`config.mk`:
```
export PLATFORM = asap7
export DESIGN_NAME = vga_rx_monitor
export DESIGN_NICKNAME = d
export VERILOG_FILES = /design/src/rtl/vga_rx_monitor.sv
export SDC_FILE = /design/constraint.sdc
export NUM_CORES = 1
export LEC_CHECK = 0
export BUFFER_PORTS_ARGS = -buffer_cell BUFx2_ASAP7_75t_R
export CAP_MARGIN = 10
export CORE_MARGIN = 0.5
export CORE_UTILIZATION = 35
export CORNER = TC
export DETAILED_ROUTE_END_ITERATION = 10
export GPL_TIMING_DRIVEN = 0
export HOLD_SLACK_MARGIN = 12.0
export SLEW_MARGIN = 20
export SYNTH_ARGS = -nofsm -noshare
export SYNTH_HDL_FRONTEND = slang
export SYNTH_SLANG_ARGS = --single-unit
```
`constraint.sdc`:
```
# times in ps, capacitances in fF
create_clock -name I_clk -period 480 [get_ports I_clk]
set_input_delay 48 -clock I_clk [delete_from_list [all_inputs] [get_ports I_clk]]
set_output_delay 48 -clock I_clk [all_outputs]
set_load 2 [all_outputs]
```
`src/rtl/vga_rx_monitor.sv`:
```
// Receive-side VGA monitor: rebuilds pixel coordinates from HS/VS, checks sync timing,
// tracks lock and finds the top-left non-black active pixel of every frame.
module vga_rx_monitor #(
  parameter int unsigned H_SYNC      = 96,
  parameter int unsigned H_BACK      = 48,
  parameter int unsigned H_ACTIVE    = 640,
  parameter int unsigned H_TOTAL     = 800,
  parameter int unsigned V_SYNC      = 2,
  parameter int unsigned V_BACK      = 33,
  parameter int unsigned V_ACTIVE    = 480,
  parameter int unsigned V_TOTAL     = 525,
  parameter logic        SYNC_ACT    = 1'b0,
  parameter int unsigned LOCK_FRAMES = 2
) (
  input  logic       I_clk,
  input  logic       I_rst_n,
  input  logic       I_hs,
  input  logic       I_vs,
  input  logic [3:0] I_red,
  input  logic [3:0] I_green,
  input  logic [3:0] I_blue,
  output logic       O_locked,
  output logic       O_h_err,
  output logic       O_v_err,
  input  logic       O_err_clr,
  output logic [9:0] O_box_x,
  output logic [9:0] O_box_y,
  output logic       O_box_valid,
  output logic       O_frame_done
);

  localparam logic [1:0] S_SEARCH = 2'd0;
  localparam logic [1:0] S_CHECK  = 2'd1;
  localparam logic [1:0] S_LOCKED = 2'd2;

  localparam logic [9:0]  H_ACT_LO = 10'(H_SYNC + H_BACK);
  localparam logic [9:0]  H_ACT_HI = 10'(H_SYNC + H_BACK + H_ACTIVE);
  localparam logic [9:0]  V_ACT_LO = 10'(V_SYNC + V_BACK);
  localparam logic [9:0]  V_ACT_HI = 10'(V_SYNC + V_BACK + V_ACTIVE);
  localparam logic [10:0] H_TOT    = 11'(H_TOTAL);
  localparam logic [10:0] V_TOT    = 11'(V_TOTAL);
  localparam logic [9:0]  HS_LEN   = 10'(H_SYNC);
  localparam logic [9:0]  VS_LEN   = 10'(V_SYNC);
  localparam logic [3:0]  LOCK_N   = 4'(LOCK_FRAMES);
  localparam logic [9:0]  CNT_MAX  = 10'h3FF;

  logic        r_s_hs, r_s_vs, r_prev_hs, r_prev_vs;
  logic [11:0] r_s_rgb;
  logic [9:0]  r_hcnt, r_vcnt, r_hs_width, r_vs_width;
  logic [1:0]  r_state;
  logic [3:0]  r_good;
  logic        r_locked, r_h_err, r_v_err;
  logic [9:0]  r_min_x, r_min_y, r_box_x, r_box_y;
  logic        r_found, r_seen_vs, r_box_valid, r_frame_done;

  logic        w_hs_act, w_vs_act, w_hs_edge, w_vs_edge, w_hs_fall, w_vs_fall;
  logic [9:0]  w_hpos, w_vpos, w_x, w_y;
  logic        w_active, w_lit, w_checking, w_h_bad, w_v_bad;
  logic [1:0]  w_state_d;
  logic [3:0]  w_good_d;

  always_ff @(posedge I_clk or negedge I_rst_n) begin
    if (!I_rst_n) begin
      r_s_hs    <= ~SYNC_ACT;
      r_s_vs    <= ~SYNC_ACT;
      r_prev_hs <= ~SYNC_ACT;
      r_prev_vs <= ~SYNC_ACT;
      r_s_rgb   <= '0;
    end else begin
      r_s_hs    <= I_hs;
      r_s_vs    <= I_vs;
      r_prev_hs <= r_s_hs;
      r_prev_vs <= r_s_vs;
      r_s_rgb   <= {I_red, I_green, I_blue};
    end
  end

  // Position of the sample currently in the input stage; r_hcnt/r_vcnt hold the previous one.
  always_comb begin
    w_hs_act  = (r_s_hs == SYNC_ACT);
    w_vs_act  = (r_s_vs == SYNC_ACT);
    w_hs_edge = w_hs_act && (r_prev_hs != SYNC_ACT);
    w_vs_edge = w_vs_act && (r_prev_vs != SYNC_ACT);
    w_hs_fall = !w_hs_act && (r_prev_hs == SYNC_ACT);
    w_vs_fall = !w_vs_act && (r_prev_vs == SYNC_ACT);
    w_hpos    = w_hs_edge ? '0 : ((r_hcnt == CNT_MAX) ? CNT_MAX : r_hcnt + 10'd1);
    if (w_vs_edge) w_vpos = '0;
    else if (w_hs_edge && r_vcnt != CNT_MAX) w_vpos = r_vcnt + 10'd1;
    else w_vpos = r_vcnt;
    w_active   = (w_hpos >= H_ACT_LO) && (w_hpos < H_ACT_HI) &&
                 (w_vpos >= V_ACT_LO) && (w_vpos < V_ACT_HI);
    w_x        = w_hpos - H_ACT_LO;
    w_y        = w_vpos - V_ACT_LO;
    w_lit      = w_active && (r_s_rgb != 12'd0);
    w_checking = (r_state != S_SEARCH);
    w_h_bad    = w_checking && ((w_hs_edge && ({1'b0, r_hcnt} + 11'd1 != H_TOT)) ||
                                (w_hs_fall && r_hs_width != HS_LEN));
    w_v_bad    = w_checking && ((w_vs_edge && ({1'b0, r_vcnt} + 11'd1 != V_TOT)) ||
                                (w_vs_fall && r_vs_width != VS_LEN));
  end

  always_comb begin
    w_state_d = r_state;
    w_good_d  = r_good;
    case (r_state)
      S_SEARCH: begin
        if (w_vs_edge) begin
          w_state_d = S_CHECK;
          w_good_d  = '0;
        end
      end
      S_CHECK: begin
        if (w_h_bad || w_v_bad) begin
          w_state_d = S_SEARCH;
        end else if (w_vs_edge) begin
          w_good_d = r_good + 4'd1;
          if (w_good_d == LOCK_N) w_state_d = S_LOCKED;
        end
      end
      S_LOCKED: begin
        if (w_h_bad || w_v_bad) w_state_d = S_SEARCH;
      end
      default: w_state_d = S_SEARCH;
    endcase
  end

  always_ff @(posedge I_clk or negedge I_rst_n) begin
    if (!I_rst_n) begin
      r_hcnt     <= '0;
      r_vcnt     <= '0;
      r_hs_width <= '0;
      r_vs_width <= '0;
      r_state    <= S_SEARCH;
      r_good     <= '0;
      r_locked   <= 1'b0;
      r_h_err    <= 1'b0;
      r_v_err    <= 1'b0;
    end else begin
      r_hcnt  <= w_hpos;
      r_vcnt  <= w_vpos;
      r_state <= w_state_d;
      r_good  <= w_good_d;
      r_locked <= (w_state_d == S_LOCKED);
      // A fresh error overrides a coincident clear.
      r_h_err <= w_h_bad || (r_h_err && !O_err_clr);
      r_v_err <= w_v_bad || (r_v_err && !O_err_clr);
      if (w_hs_edge) r_hs_width <= 10'd1;
      else if (w_hs_act && r_hs_width != CNT_MAX) r_hs_width <= r_hs_width + 10'd1;
      if (w_vs_edge) r_vs_width <= 10'd1;
      else if (w_vs_act && w_hs_edge && r_vs_width != CNT_MAX) r_vs_width <= r_vs_width + 10'd1;
    end
  end

  // The sample taken on the VS edge already belongs to the new frame.
  always_ff @(posedge I_clk or negedge I_rst_n) begin
    if (!I_rst_n) begin
      r_min_x      <= CNT_MAX;
      r_min_y      <= CNT_MAX;
      r_found      <= 1'b0;
      r_seen_vs    <= 1'b0;
      r_box_x      <= '0;
      r_box_y      <= '0;
      r_box_valid  <= 1'b0;
      r_frame_done <= 1'b0;
    end else if (w_vs_edge) begin
      if (r_seen_vs) begin
        if (r_found) begin
          r_box_x <= r_min_x;
          r_box_y <= r_min_y;
        end
        r_box_valid <= r_found;
      end
      r_frame_done <= r_seen_vs;
      r_seen_vs    <= 1'b1;
      r_found      <= w_lit;
      r_min_x      <= w_lit ? w_x : CNT_MAX;
      r_min_y      <= w_lit ? w_y : CNT_MAX;
    end else begin
      r_frame_done <= 1'b0;
      if (w_lit) begin
        r_found <= 1'b1;
        if (w_x < r_min_x) r_min_x <= w_x;
        if (w_y < r_min_y) r_min_y <= w_y;
      end
    end
  end

  assign O_locked     = r_locked;
  assign O_h_err      = r_h_err;
  assign O_v_err      = r_v_err;
  assign O_box_x      = r_box_x;
  assign O_box_y      = r_box_y;
  assign O_box_valid  = r_box_valid;
  assign O_frame_done = r_frame_done;

endmodule

```
==> impl_metrics.toml, run 1 <==
[synth]
netlist.top_cell.by_area = "DFFASRHQNx1"
syn_inst = 643
ys_types = 41
synth.area.top_cells = "DFFASRHQNx1 (44%), OA21x2 (5.4%), OR3x1 (4.0%)"
ys_seq_area_frac = 0.4362
async_reset_ff_frac = 1.000
synthTopCellsByCount = "DFFASRHQNx1 (108), INVx1 (69), OA21x2 (50)"
synth-seq-cells = 108
ys.flop_type = "DFFASRHQNx1"
ys_warn_count = 1
synth_top_area_frac = 0.4362
yosysMostFrequentCell = "DFFASRHQNx1"
syn-cell-area_um2 = 93.85
syn_avg_cell_area_um2 = 0.1460

[pwr]
pwr-share-comb = 0.261
intPower_mw = 0.3247
switching_share = 0.3593
power.density_mw_per_mm2 = 4382
total_power_mw = 0.5070
seqPwrFrac = 0.439
power.share.clock = 0.300
p_leak_nw = 97.28
p_sw_mw = 0.1821
ir_worst_vdd_v = 0.002053

[worst_setup_path]
critPathCaptureType = "register"
crit_arrival_ps = 545
crit-reg2reg-launch = "r_hcnt[2]"
reg2reg_depth = 14
startpoint_type = "register"
r2r_slack_ps = -12
path_class = "register to register"
crit_required_ps = 533
path_max_fanout = 5
r2r-end = "r_min_x[2]"

[routing]
drtIter0Drc = 176
post_drt_wl_per_cell_um = 1.836
viasPerCell = 6.738
wl_m2_um = 823
wl_m3_um = 895
first_pass_iters = 6
wl_m4_um = 99
ant_nets = 0
route.detailed.drc = 0
dr_total_vias = 6826
routed_wl_um = 1860

[place]
dp_hpwl_um = 1333
gp_congestion = 0.5511
dp_cells = 914
port_buffers = 41

[clocking]
cts_buffers = 9
cts_tree = "done"
max-clock-path-buffers = 2
clkSlewWorstSetupHoldPaths_ps = 33
clockRootBuffer = "BUFx4"
clk_latency_ps = 71
htree_levels = 3
clock-sinks = 108

[final_layout]
stdcell_count = 1013
n_antenna_cell = 0
multi_input_area_um2 = 47.52
n_fill_cell = 1357
drive_gt1_frac = 0.3751
finish.net_count = 905
regArea_um2 = 40.94
postLayoutCoreUtil = 0.4380
syn_to_final_growth_pct = 23.29

[hold_path]
hold_class = "input port to register"
holdPathEnd = "r_s_rgb[1]"
hold-path-cell-count = 4
hold_start = "I_blue[1]"

[die]
dieHeight_um = 17.38
pin_count = 42
coreArea_um2 = 264.2
start_util = 0.3552
fp-row-count = 60
die_area_um2 = 301.9
die_w_um = 17.38

[grt]
grt_usage = 0.07600
grt_pass1_wl_um = 2979
grt_start_max_net_pins = 37
grt_pass1_vias = 6166
overflow = 0

[timing]
layout_setup_ws_ps = -12.01
setup_viol = 16
rsz0062_at_grt = "yes"
slew_headroom = 0.7205
worst_pin_slew_ps = 89.43
fin_crit_ps = 492.0
hold_viol = 0
maxSlewViolCount = 0
fin_skew_ps = 6.556
period_share = 1.025
fmax_mhz = 2032

[status]
status = "finished, violations left"
failed_checks = "negative setup slack"

[job]
cap_violations = 0
power by group through the flow:
| stage | sequential [mW] | clock, mW | combinational, mW |
|---|---|---|---|
| 6_report | 0.223 | 0.152 | 0.132 |
| 5_1_grt | 0.224 | 0.163 | 0.140 |
| 4_1_cts | 0.223 | 0.155 | 0.134 |
| 3_5_place_dp | 0.230 | 0 | 0.120 |
| 3_3_place_gp | 0.230 | 0 | 0.116 |
| 2_1_floorplan | 0.228 | 0 | 0.0970 |
worst max-delay path by stage:
stage | to | depth (start not counted) | slack [ps] | startpoint
2_1_floorplan | r_min_x[1] | 13 | -24 | r_hcnt[0]
3_3_place_gp | r_min_x[5] | 13 | -59 | r_hcnt[0]
3_5_place_dp | r_min_x[6] | 13 | -59 | r_hcnt[0]
4_1_cts | r_min_y[4] | 13 | -21 | r_hcnt[1]
5_1_grt | r_min_x[2] | 14 | -23 | r_hcnt[2]
6_report | r_min_x[2] | 14 | -12 | r_hcnt[2]
repair_timing:
| action | CTS | global route |
|---|---|---|
| resized for setup | 17 | 3 |
| cloned | 3 | 0 |
| setup buffers | 31 | 5 |
| hold endpoints to repair | 37 | 2 |
| hold buffers | 47 | 1 |
| pin swaps | 20 | 14 |
| setup endpoints to repair | 19 | 19 |
metrics by stage:
stage | setup TNS (ps) | cell area (um2) | hold WS (ps) | setup slack (ps)
finish | -91.25 | 115.7 | 23.40 | -12.01
floorplan | -202.7 | 98.90 | 21.33 | -23.86
global route | -325.1 | 115.7 | 18.18 | -23.44
global placement | -944.8 | 105.4 | 53.34 | -58.76
CTS | -270.3 | 115.4 | 12.92 | -20.77
detailed placement | -962.9 | 106.5 | 53.46 | -58.83
metal layers:
metal / vias up / GRT usage / share of wire
M6: 0 / 0 / 0
M3: 233 / 0.1453 / 0.48
M2: 3904 / 0.1944 / 0.44
M1: 2658 / - / -
M4: 31 / 0.01246 / 0.053
M5: 0 / 0.02172 / 0.023
M7: - / 0 / 0
cell type report:
cell class / count / area share
clock buffers: 11 / 0.01121
tie cells: 108 / 0.04083
multi-input cells: 430 / 0.4107
plain buffers: 31 / 0.02306
repair buffers: 130 / 0.09690
inverters: 70 / 0.02709
well taps: 120 / 0.03024
flip-flops and latches: 108 / 0.3538
clock inverters: 5 / 0.006174
registers in the layout, indices dropped and copies added (netlist names), 4 cells and up:
signal	count
r_min_y	10
r_hcnt	10
r_min_x	10
r_s_rgb	12
r_hs_width	10
O_box_y	10
r_good	4
r_vs_width	10
r_vcnt	10
O_box_x	10
worst max-delay path, stage by stage (launching register included):
cell and delay (ps):
DFFASRHQNx1 77, OR4x1 51, BUFx3 25, BUFx6f 18
NOR3x1 12, OA211x2 31, BUFx3 20, OA21x2 28
XNOR2x2 44, OR4x1 38, AO221x1 30, OA31x2 36
BUFx6f 25, NAND3x1 17, AO21x2 22
cell families after synthesis:
| group | after synthesis | share of synthesized area |
|---|---|---|
| and+or+nand+nor | 221 | 0.2260 |
| AOI/OAI and AO/OA | 188 | 0.2380 |
| DFF | 108 | 0.4362 |
| buffers and inverters | 105 | 0.06540 |
| xor gates and xnor gates | 19 | 0.03247 |
| adders and majority gates | 1 | 0.001398 |
| other | 1 | 0.0004661 |
layout by cell type (no fill, tap or decap), types with 3 or more instances in the layout:
cell type and instances:
BUFx2 111, DFFASRHQNx1 108, TIEHIx1 108, INVx1 66, OA21x2 50, OR3x1 43, NAND2x1 39, BUFx3 38
AO21x1 34, AND3x1 25, AND2x2 24, NOR2x1 19, OAI21x1 17, OR4x1 15, OR2x2 13, OA211x2 13
AO221x1 13, XNOR2x2 12, AOI21x1 11, AND4x1 11, AO21x2 10, BUFx4 10, NOR3x1 8, BUFx6f 7
XOR2x2 7, NAND3x1 7, OR5x1 6, AO22x1 6, AO211x2 5, AO32x1 5, AOI22x1 5, AOI211x1 4
AND5x1 4, OAI22x1 4, OA22x2 4, INVx2 3, OA31x2 3
(Power assumes the default switching activity.)
==> inputs of run 2 (changes only) <==
--- a/config.mk
+++ b/config.mk
@@ -7,7 +7,6 @@
 export LEC_CHECK = 0
 export BUFFER_PORTS_ARGS = -buffer_cell BUFx2_ASAP7_75t_R
 export CAP_MARGIN = 10
-export CORE_MARGIN = 0.5
 export CORE_UTILIZATION = 35
 export CORNER = TC
 export DETAILED_ROUTE_END_ITERATION = 10
==> impl_metrics.toml, run 2 (synthesis results as in run 1) <==
[place]
dp_hpwl_um = 1354
gp_congestion = 0.5578
placed_area_um2 = 106.3
place_ws_ps = -56.16
port_buffers = 41

[die]
pin_count = 42
dieHeight_um = 18.38
die_w_um = 18.38
die_area_um2 = 337.6
fp-row-count = 60
start_util = 0.3552
coreArea_um2 = 264.2

[pwr]
p_sw_mw = 0.1834
pwr-share-comb = 0.274
power.share.clock = 0.280
switching_share = 0.3678
ir_worst_vdd_v = 0.001494
p_leak_nw = 98.00
power.density_mw_per_mm2 = 4312
seqPwrFrac = 0.446
intPower_mw = 0.3152

[final_layout]
n_fill_cell = 1381
regArea_um2 = 40.94
layout_common_cells = "DFFASRHQNx1 (108), TIEHIx1 (108), BUFx2 (107)"
drive_gt1_frac = 0.3779
top_register = "r_s_rgb"
finish.net_count = 909
design_area_um2 = 115.7
multi_input_area_um2 = 47.46
syn_to_final_growth_pct = 23.24
n_antenna_cell = 0
largest_reg_flops = 12

[clocking]
clockRootBuffer = "BUFx4"
clock-sinks = 108
clkSlewWorstSetupHoldPaths_ps = 32
cts_tree = "done"
max-clock-path-buffers = 2
clk_latency_ps = 70
cts_buffers = 9
htree_levels = 3

[timing]
rsz0062_at_grt = "yes"
period_share = 0.9974
slew_headroom = 0.7092
worst_pin_slew_ps = 93.05
hold_viol = 0
maxSlewViolCount = 0
finalSetupTns_ps = 0
layout_setup_ws_ps = 1.228
fin_crit_ps = 478.8
setup_viol = 0
fin_skew_ps = 6.769
fmax_mhz = 2089

[worst_setup_path]
startpoint_type = "register"
critPathCaptureType = "register"
cp_cell_sequence = "BUFx6f, OR4x1, BUFx6f, AOI211x1, BUFx3, AO31x2, AND3x1, NAND2x1, OA21x2, AND3x1, OR5x1, BUFx6f, AO221x1, BUFx3, AOI22x1"
path_delay_family = "simple AND/OR/NAND/NOR gates"
path_max_fanout = 9
crit_top_cell = "BUFx6f"
crit_required_ps = 530
path_class = "register to register"
slowest_stage = "DFFASRHQNx1"
crit_arrival_ps = 529
crit_buf_inv = 5
cp_slowest_stage_delay_ps = 65

[status]
status = "finished, final reports clean"

[routing]
route.detailed.drc = 0
routed_wl_um = 1887
dr_total_vias = 7003
viasPerCell = 6.886
drtIter0Drc = 278
ant_nets = 0
first_pass_iters = 4
post_drt_wl_per_cell_um = 1.855

[grt]
grt_pass1_wl_um = 3040
overflow = 0
grt_usage = 0.06766
grt_start_max_net_pins = 43
grt_pass1_vias = 6134

[hold_path]
hold_class = "input port to register"

[job]
cap_violations = 0
## run 2: path summary, 6_finish.rpt
check,slack (ps),start,depth (start not counted),to
min in group asynchronous,27,I_rst_n,4,r_min_y[1]
worst max register to register,1,r_vcnt[2],15,r_min_y[7]
max in group asynchronous,357,I_rst_n,5,r_s_hs
worst max-delay path,1,r_vcnt[2],15,r_min_y[7]
worst min-delay path,16,O_err_clr,4,O_h_err
worst min register to register,54,r_seen_vs,1,r_seen_vs
## run 2: power by group through the flow
stage | Clock (mW) | Sequential, mW | Combinational (mW)
floorplan | 0 | 0.228 | 0.0970
global placement | 0 | 0.230 | 0.117
detailed placement | 0 | 0.230 | 0.120
CTS | 0.143 | 0.223 | 0.134
global route | 0.150 | 0.224 | 0.144
finish | 0.140 | 0.223 | 0.136
## run 2: per-layer routing
layer / share of wire / wire length (um) / up-vias / track usage
M3: 0.48 / 909 / 320 / 0.1307
M5: 0.021 / 39 / 0 / 0.01620
M2: 0.42 / 796 / 3983 / 0.1701
M6: 0 / 0 / 0 / 0
M4: 0.075 / 141 / 34 / 0.01557
M7: 0 / 0 / - / 0
M1: - / - / 2666 / -
## run 2: layout make-up
| class | count | area share |
|---|---|---|
| plain buffers | 29 | 0.02420 |
| clock buffers | 10 | 0.008572 |
| clock inverters | 6 | 0.005168 |
| inverters | 70 | 0.02723 |
| multi-input cells | 430 | 0.4103 |
| flip-flops and latches | 108 | 0.3540 |
| well taps | 120 | 0.03025 |
| tie cells | 108 | 0.04084 |
| repair buffers | 136 | 0.09946 |
## run 2: per-stage QoR
step | std cells | hold slack (ps) | util | power, mW
after detailed placement | 913 | 53.50 | 0.4023 | 0.3502
after CTS | 1005 | 13.18 | 0.4329 | 0.5004
after global placement | 911 | 53.41 | 0.3989 | 0.3472
final | 1017 | 16.03 | 0.4378 | 0.4987
after global routing | 1017 | 12.18 | 0.4378 | 0.5178
after floorplan | 750 | 21.33 | - | 0.3245
## run 2: worst register-to-register path: cells and delay by family, from the launching register on
| family | cells | stage delay (ps) |
|---|---|---|
| flip-flops | 1 | 65 |
| buffers and inverters | 5 | 118 |
| AO/OA/AOI/OAI | 5 | 122 |
| AND/OR/NAND/NOR | 5 | 156 |
## run 2: timing repair
action,in CTS,in global routing
hold buffers,48,0
setup buffers,28,17
pin swaps,14,15
gates cloned,2,0
hold endpoints to repair,43,0
resized for setup,14,11
endpoints found under the setup margin,19,19
==> inputs of run 3 (changes only) <==
==> constraint.sdc (replaced) <==
# times in ps, capacitances in fF
create_clock -name I_clk -period 466 [get_ports I_clk]
set_input_delay 46.6 -clock I_clk [delete_from_list [all_inputs] [get_ports I_clk]]
set_output_delay 46.6 -clock I_clk [all_outputs]
set_load 2 [all_outputs]
==> impl_metrics.toml, run 3 (synthesis results as in run 1) <==
[place]
port_buffers = 41
dp_cells = 914
gp_congestion = 0.5545
dp_hpwl_um = 1340

[die]
start_util = 0.3552
die_area_um2 = 337.6
fp-row-count = 60
dieHeight_um = 18.38
die_w_um = 18.38
coreArea_um2 = 264.2
pin_count = 42

[timing]
worst_pin_slew_ps = 87.74
slew_headroom = 0.7258
worst_hold_slack_ps = 21.86
hold_viol = 0
fmax_mhz = 2093
rsz0062_at_grt = "yes"
fin_skew_ps = 6.062
period_share = 1.025
fin_crit_ps = 477.7
maxSlewViolCount = 0
setup_viol = 12
layout_setup_ws_ps = -11.74

[grt]
grt_start_max_net_pins = 41
overflow = 0
grt_pass1_wl_um = 3044
grt_usage = 0.06810
grt_pass1_vias = 6155

[pwr]
total_power_mw = 0.5212
p_leak_nw = 101.0
power.density_mw_per_mm2 = 4440
ir_worst_vdd_v = 0.001524

[final_layout]
stdcell_count = 1027
finish.net_count = 919
layout_common_cells = "DFFASRHQNx1 (108), TIEHIx1 (108), BUFx2 (107)"
largest_reg_flops = 12
top_register = "r_s_rgb"
drive_gt1_frac = 0.3892
syn_to_final_growth_pct = 25.09
n_antenna_cell = 0

[clocking]
clock-sinks = 108
clkSlewWorstSetupHoldPaths_ps = 34
htree_levels = 3
clk_latency_ps = 70
max-clock-path-buffers = 2
cts_buffers = 9
clockRootBuffer = "BUFx4"
cts_tree = "done"

[worst_setup_path]
crit_top_cell = "AO21x2"
cp_cell_sequence = "OR2x2, OR5x1, OA211x2, OR3x1, AO221x1, AO32x2, AO21x2, OA22x2, BUFx6f, NAND3x1, AO21x2"
cp_slowest_stage_delay_ps = 86
slowest_stage = "DFFASRHQNx1"
crit_arrival_ps = 531
startpoint_type = "register"
path_class = "register to register"
path_max_fanout = 7
critPathCaptureType = "register"
crit_required_ps = 519

[status]
failed_checks = "negative setup slack"
status = "finished, violations left"

[routing]
route.detailed.drc = 0
post_drt_wl_per_cell_um = 1.849
viasPerCell = 6.761
dr_total_vias = 6944
first_pass_iters = 4
routed_wl_um = 1899
drtIter0Drc = 169
ant_nets = 0

[hold_path]
hold_class = "input port to register"

[job]
cap_violations = 0
[run 3: report_power, final]
| group | internal [mW] | switching, mW | total [mW] |
|---|---|---|---|
| logic | 0.0743 | 0.0743 | 0.149 |
| clock network | 0.0451 | 0.0988 | 0.144 |
| registers | 0.211 | 0.0176 | 0.229 |
| total | 0.330 | 0.191 | 0.521 |
[run 3: cell type report]
type	instances	area [um2]
Buffer	29	2.785
Clock buffer	10	0.9914
Clock inverter	6	0.8019
Fill cell	1339	146.8
Inverter	70	3.164
Multi-Input combinational cell	430	47.69
Sequential cell	108	40.94
Tap cell	120	3.499
Tie cell	108	4.724
Timing Repair Buffer	146	12.80
[run 3: metal layers]
| metal | global-route usage | vias to the layer above | part of all wire | routed length [um] |
|---|---|---|---|---|
| M1 | - | 2687 | - | - |
| M2 | 0.1670 | 3955 | 0.42 | 806 |
| M3 | 0.1360 | 276 | 0.49 | 934 |
| M4 | 0.01351 | 26 | 0.065 | 124 |
| M5 | 0.01714 | 0 | 0.018 | 34 |
| M6 | 0 | 0 | 0 | 0 |
| M7 | 0 | - | 0 | 0 |
[run 3: critical path: cells and delay by family (launching register included)]
kind                   cells  cell delay, ps
buffers and inverters      1              25
and+or+nand+nor            4             129
DFF                        1              86
AOI/OAI and AO/OA          6             218
[run 3: worst paths after layout]
| kind | startpoint | to | slack [ps] | depth (start not counted) |
|---|---|---|---|---|
| setup / recovery | r_hcnt[5] | r_min_x[1] | -12 | 11 |
| hold / removal | I_blue[3] | r_s_rgb[3] | 22 | 4 |
| setup reg to reg | r_hcnt[5] | r_min_x[1] | -12 | 11 |
| hold reg to reg | r_seen_vs | r_seen_vs | 54 | 1 |
| max in group asynchronous | I_rst_n | r_s_hs | 313 | 5 |
| min in group asynchronous | I_rst_n | O_box_y[3] | 26 | 4 |
[run 3: timing repair]
item / in CTS / in global routing
endpoints found under the setup margin: 19 / 19
cloned: 3 / 0
resized for setup: 16 / 19
endpoints found under the hold margin: 54 / 2
setup buffers: 25 / 28
hold buffers: 46 / 1
pin swaps: 14 / 28
[run 3: stage by stage]
step | cell area, um2 | setup TNS (ps) | setup slack, ps | utilization
finish | 117.4 | -80.59 | -11.74 | 0.4444
global route | 117.4 | -292.4 | -25.40 | 0.4444
CTS | 114.5 | -440.5 | -30.95 | 0.4333
detailed placement | 106.6 | -1183 | -72.85 | 0.4035
global placement | 105.4 | -1166 | -69.81 | 0.3989
floorplan | 98.90 | -458.1 | -37.86 | -
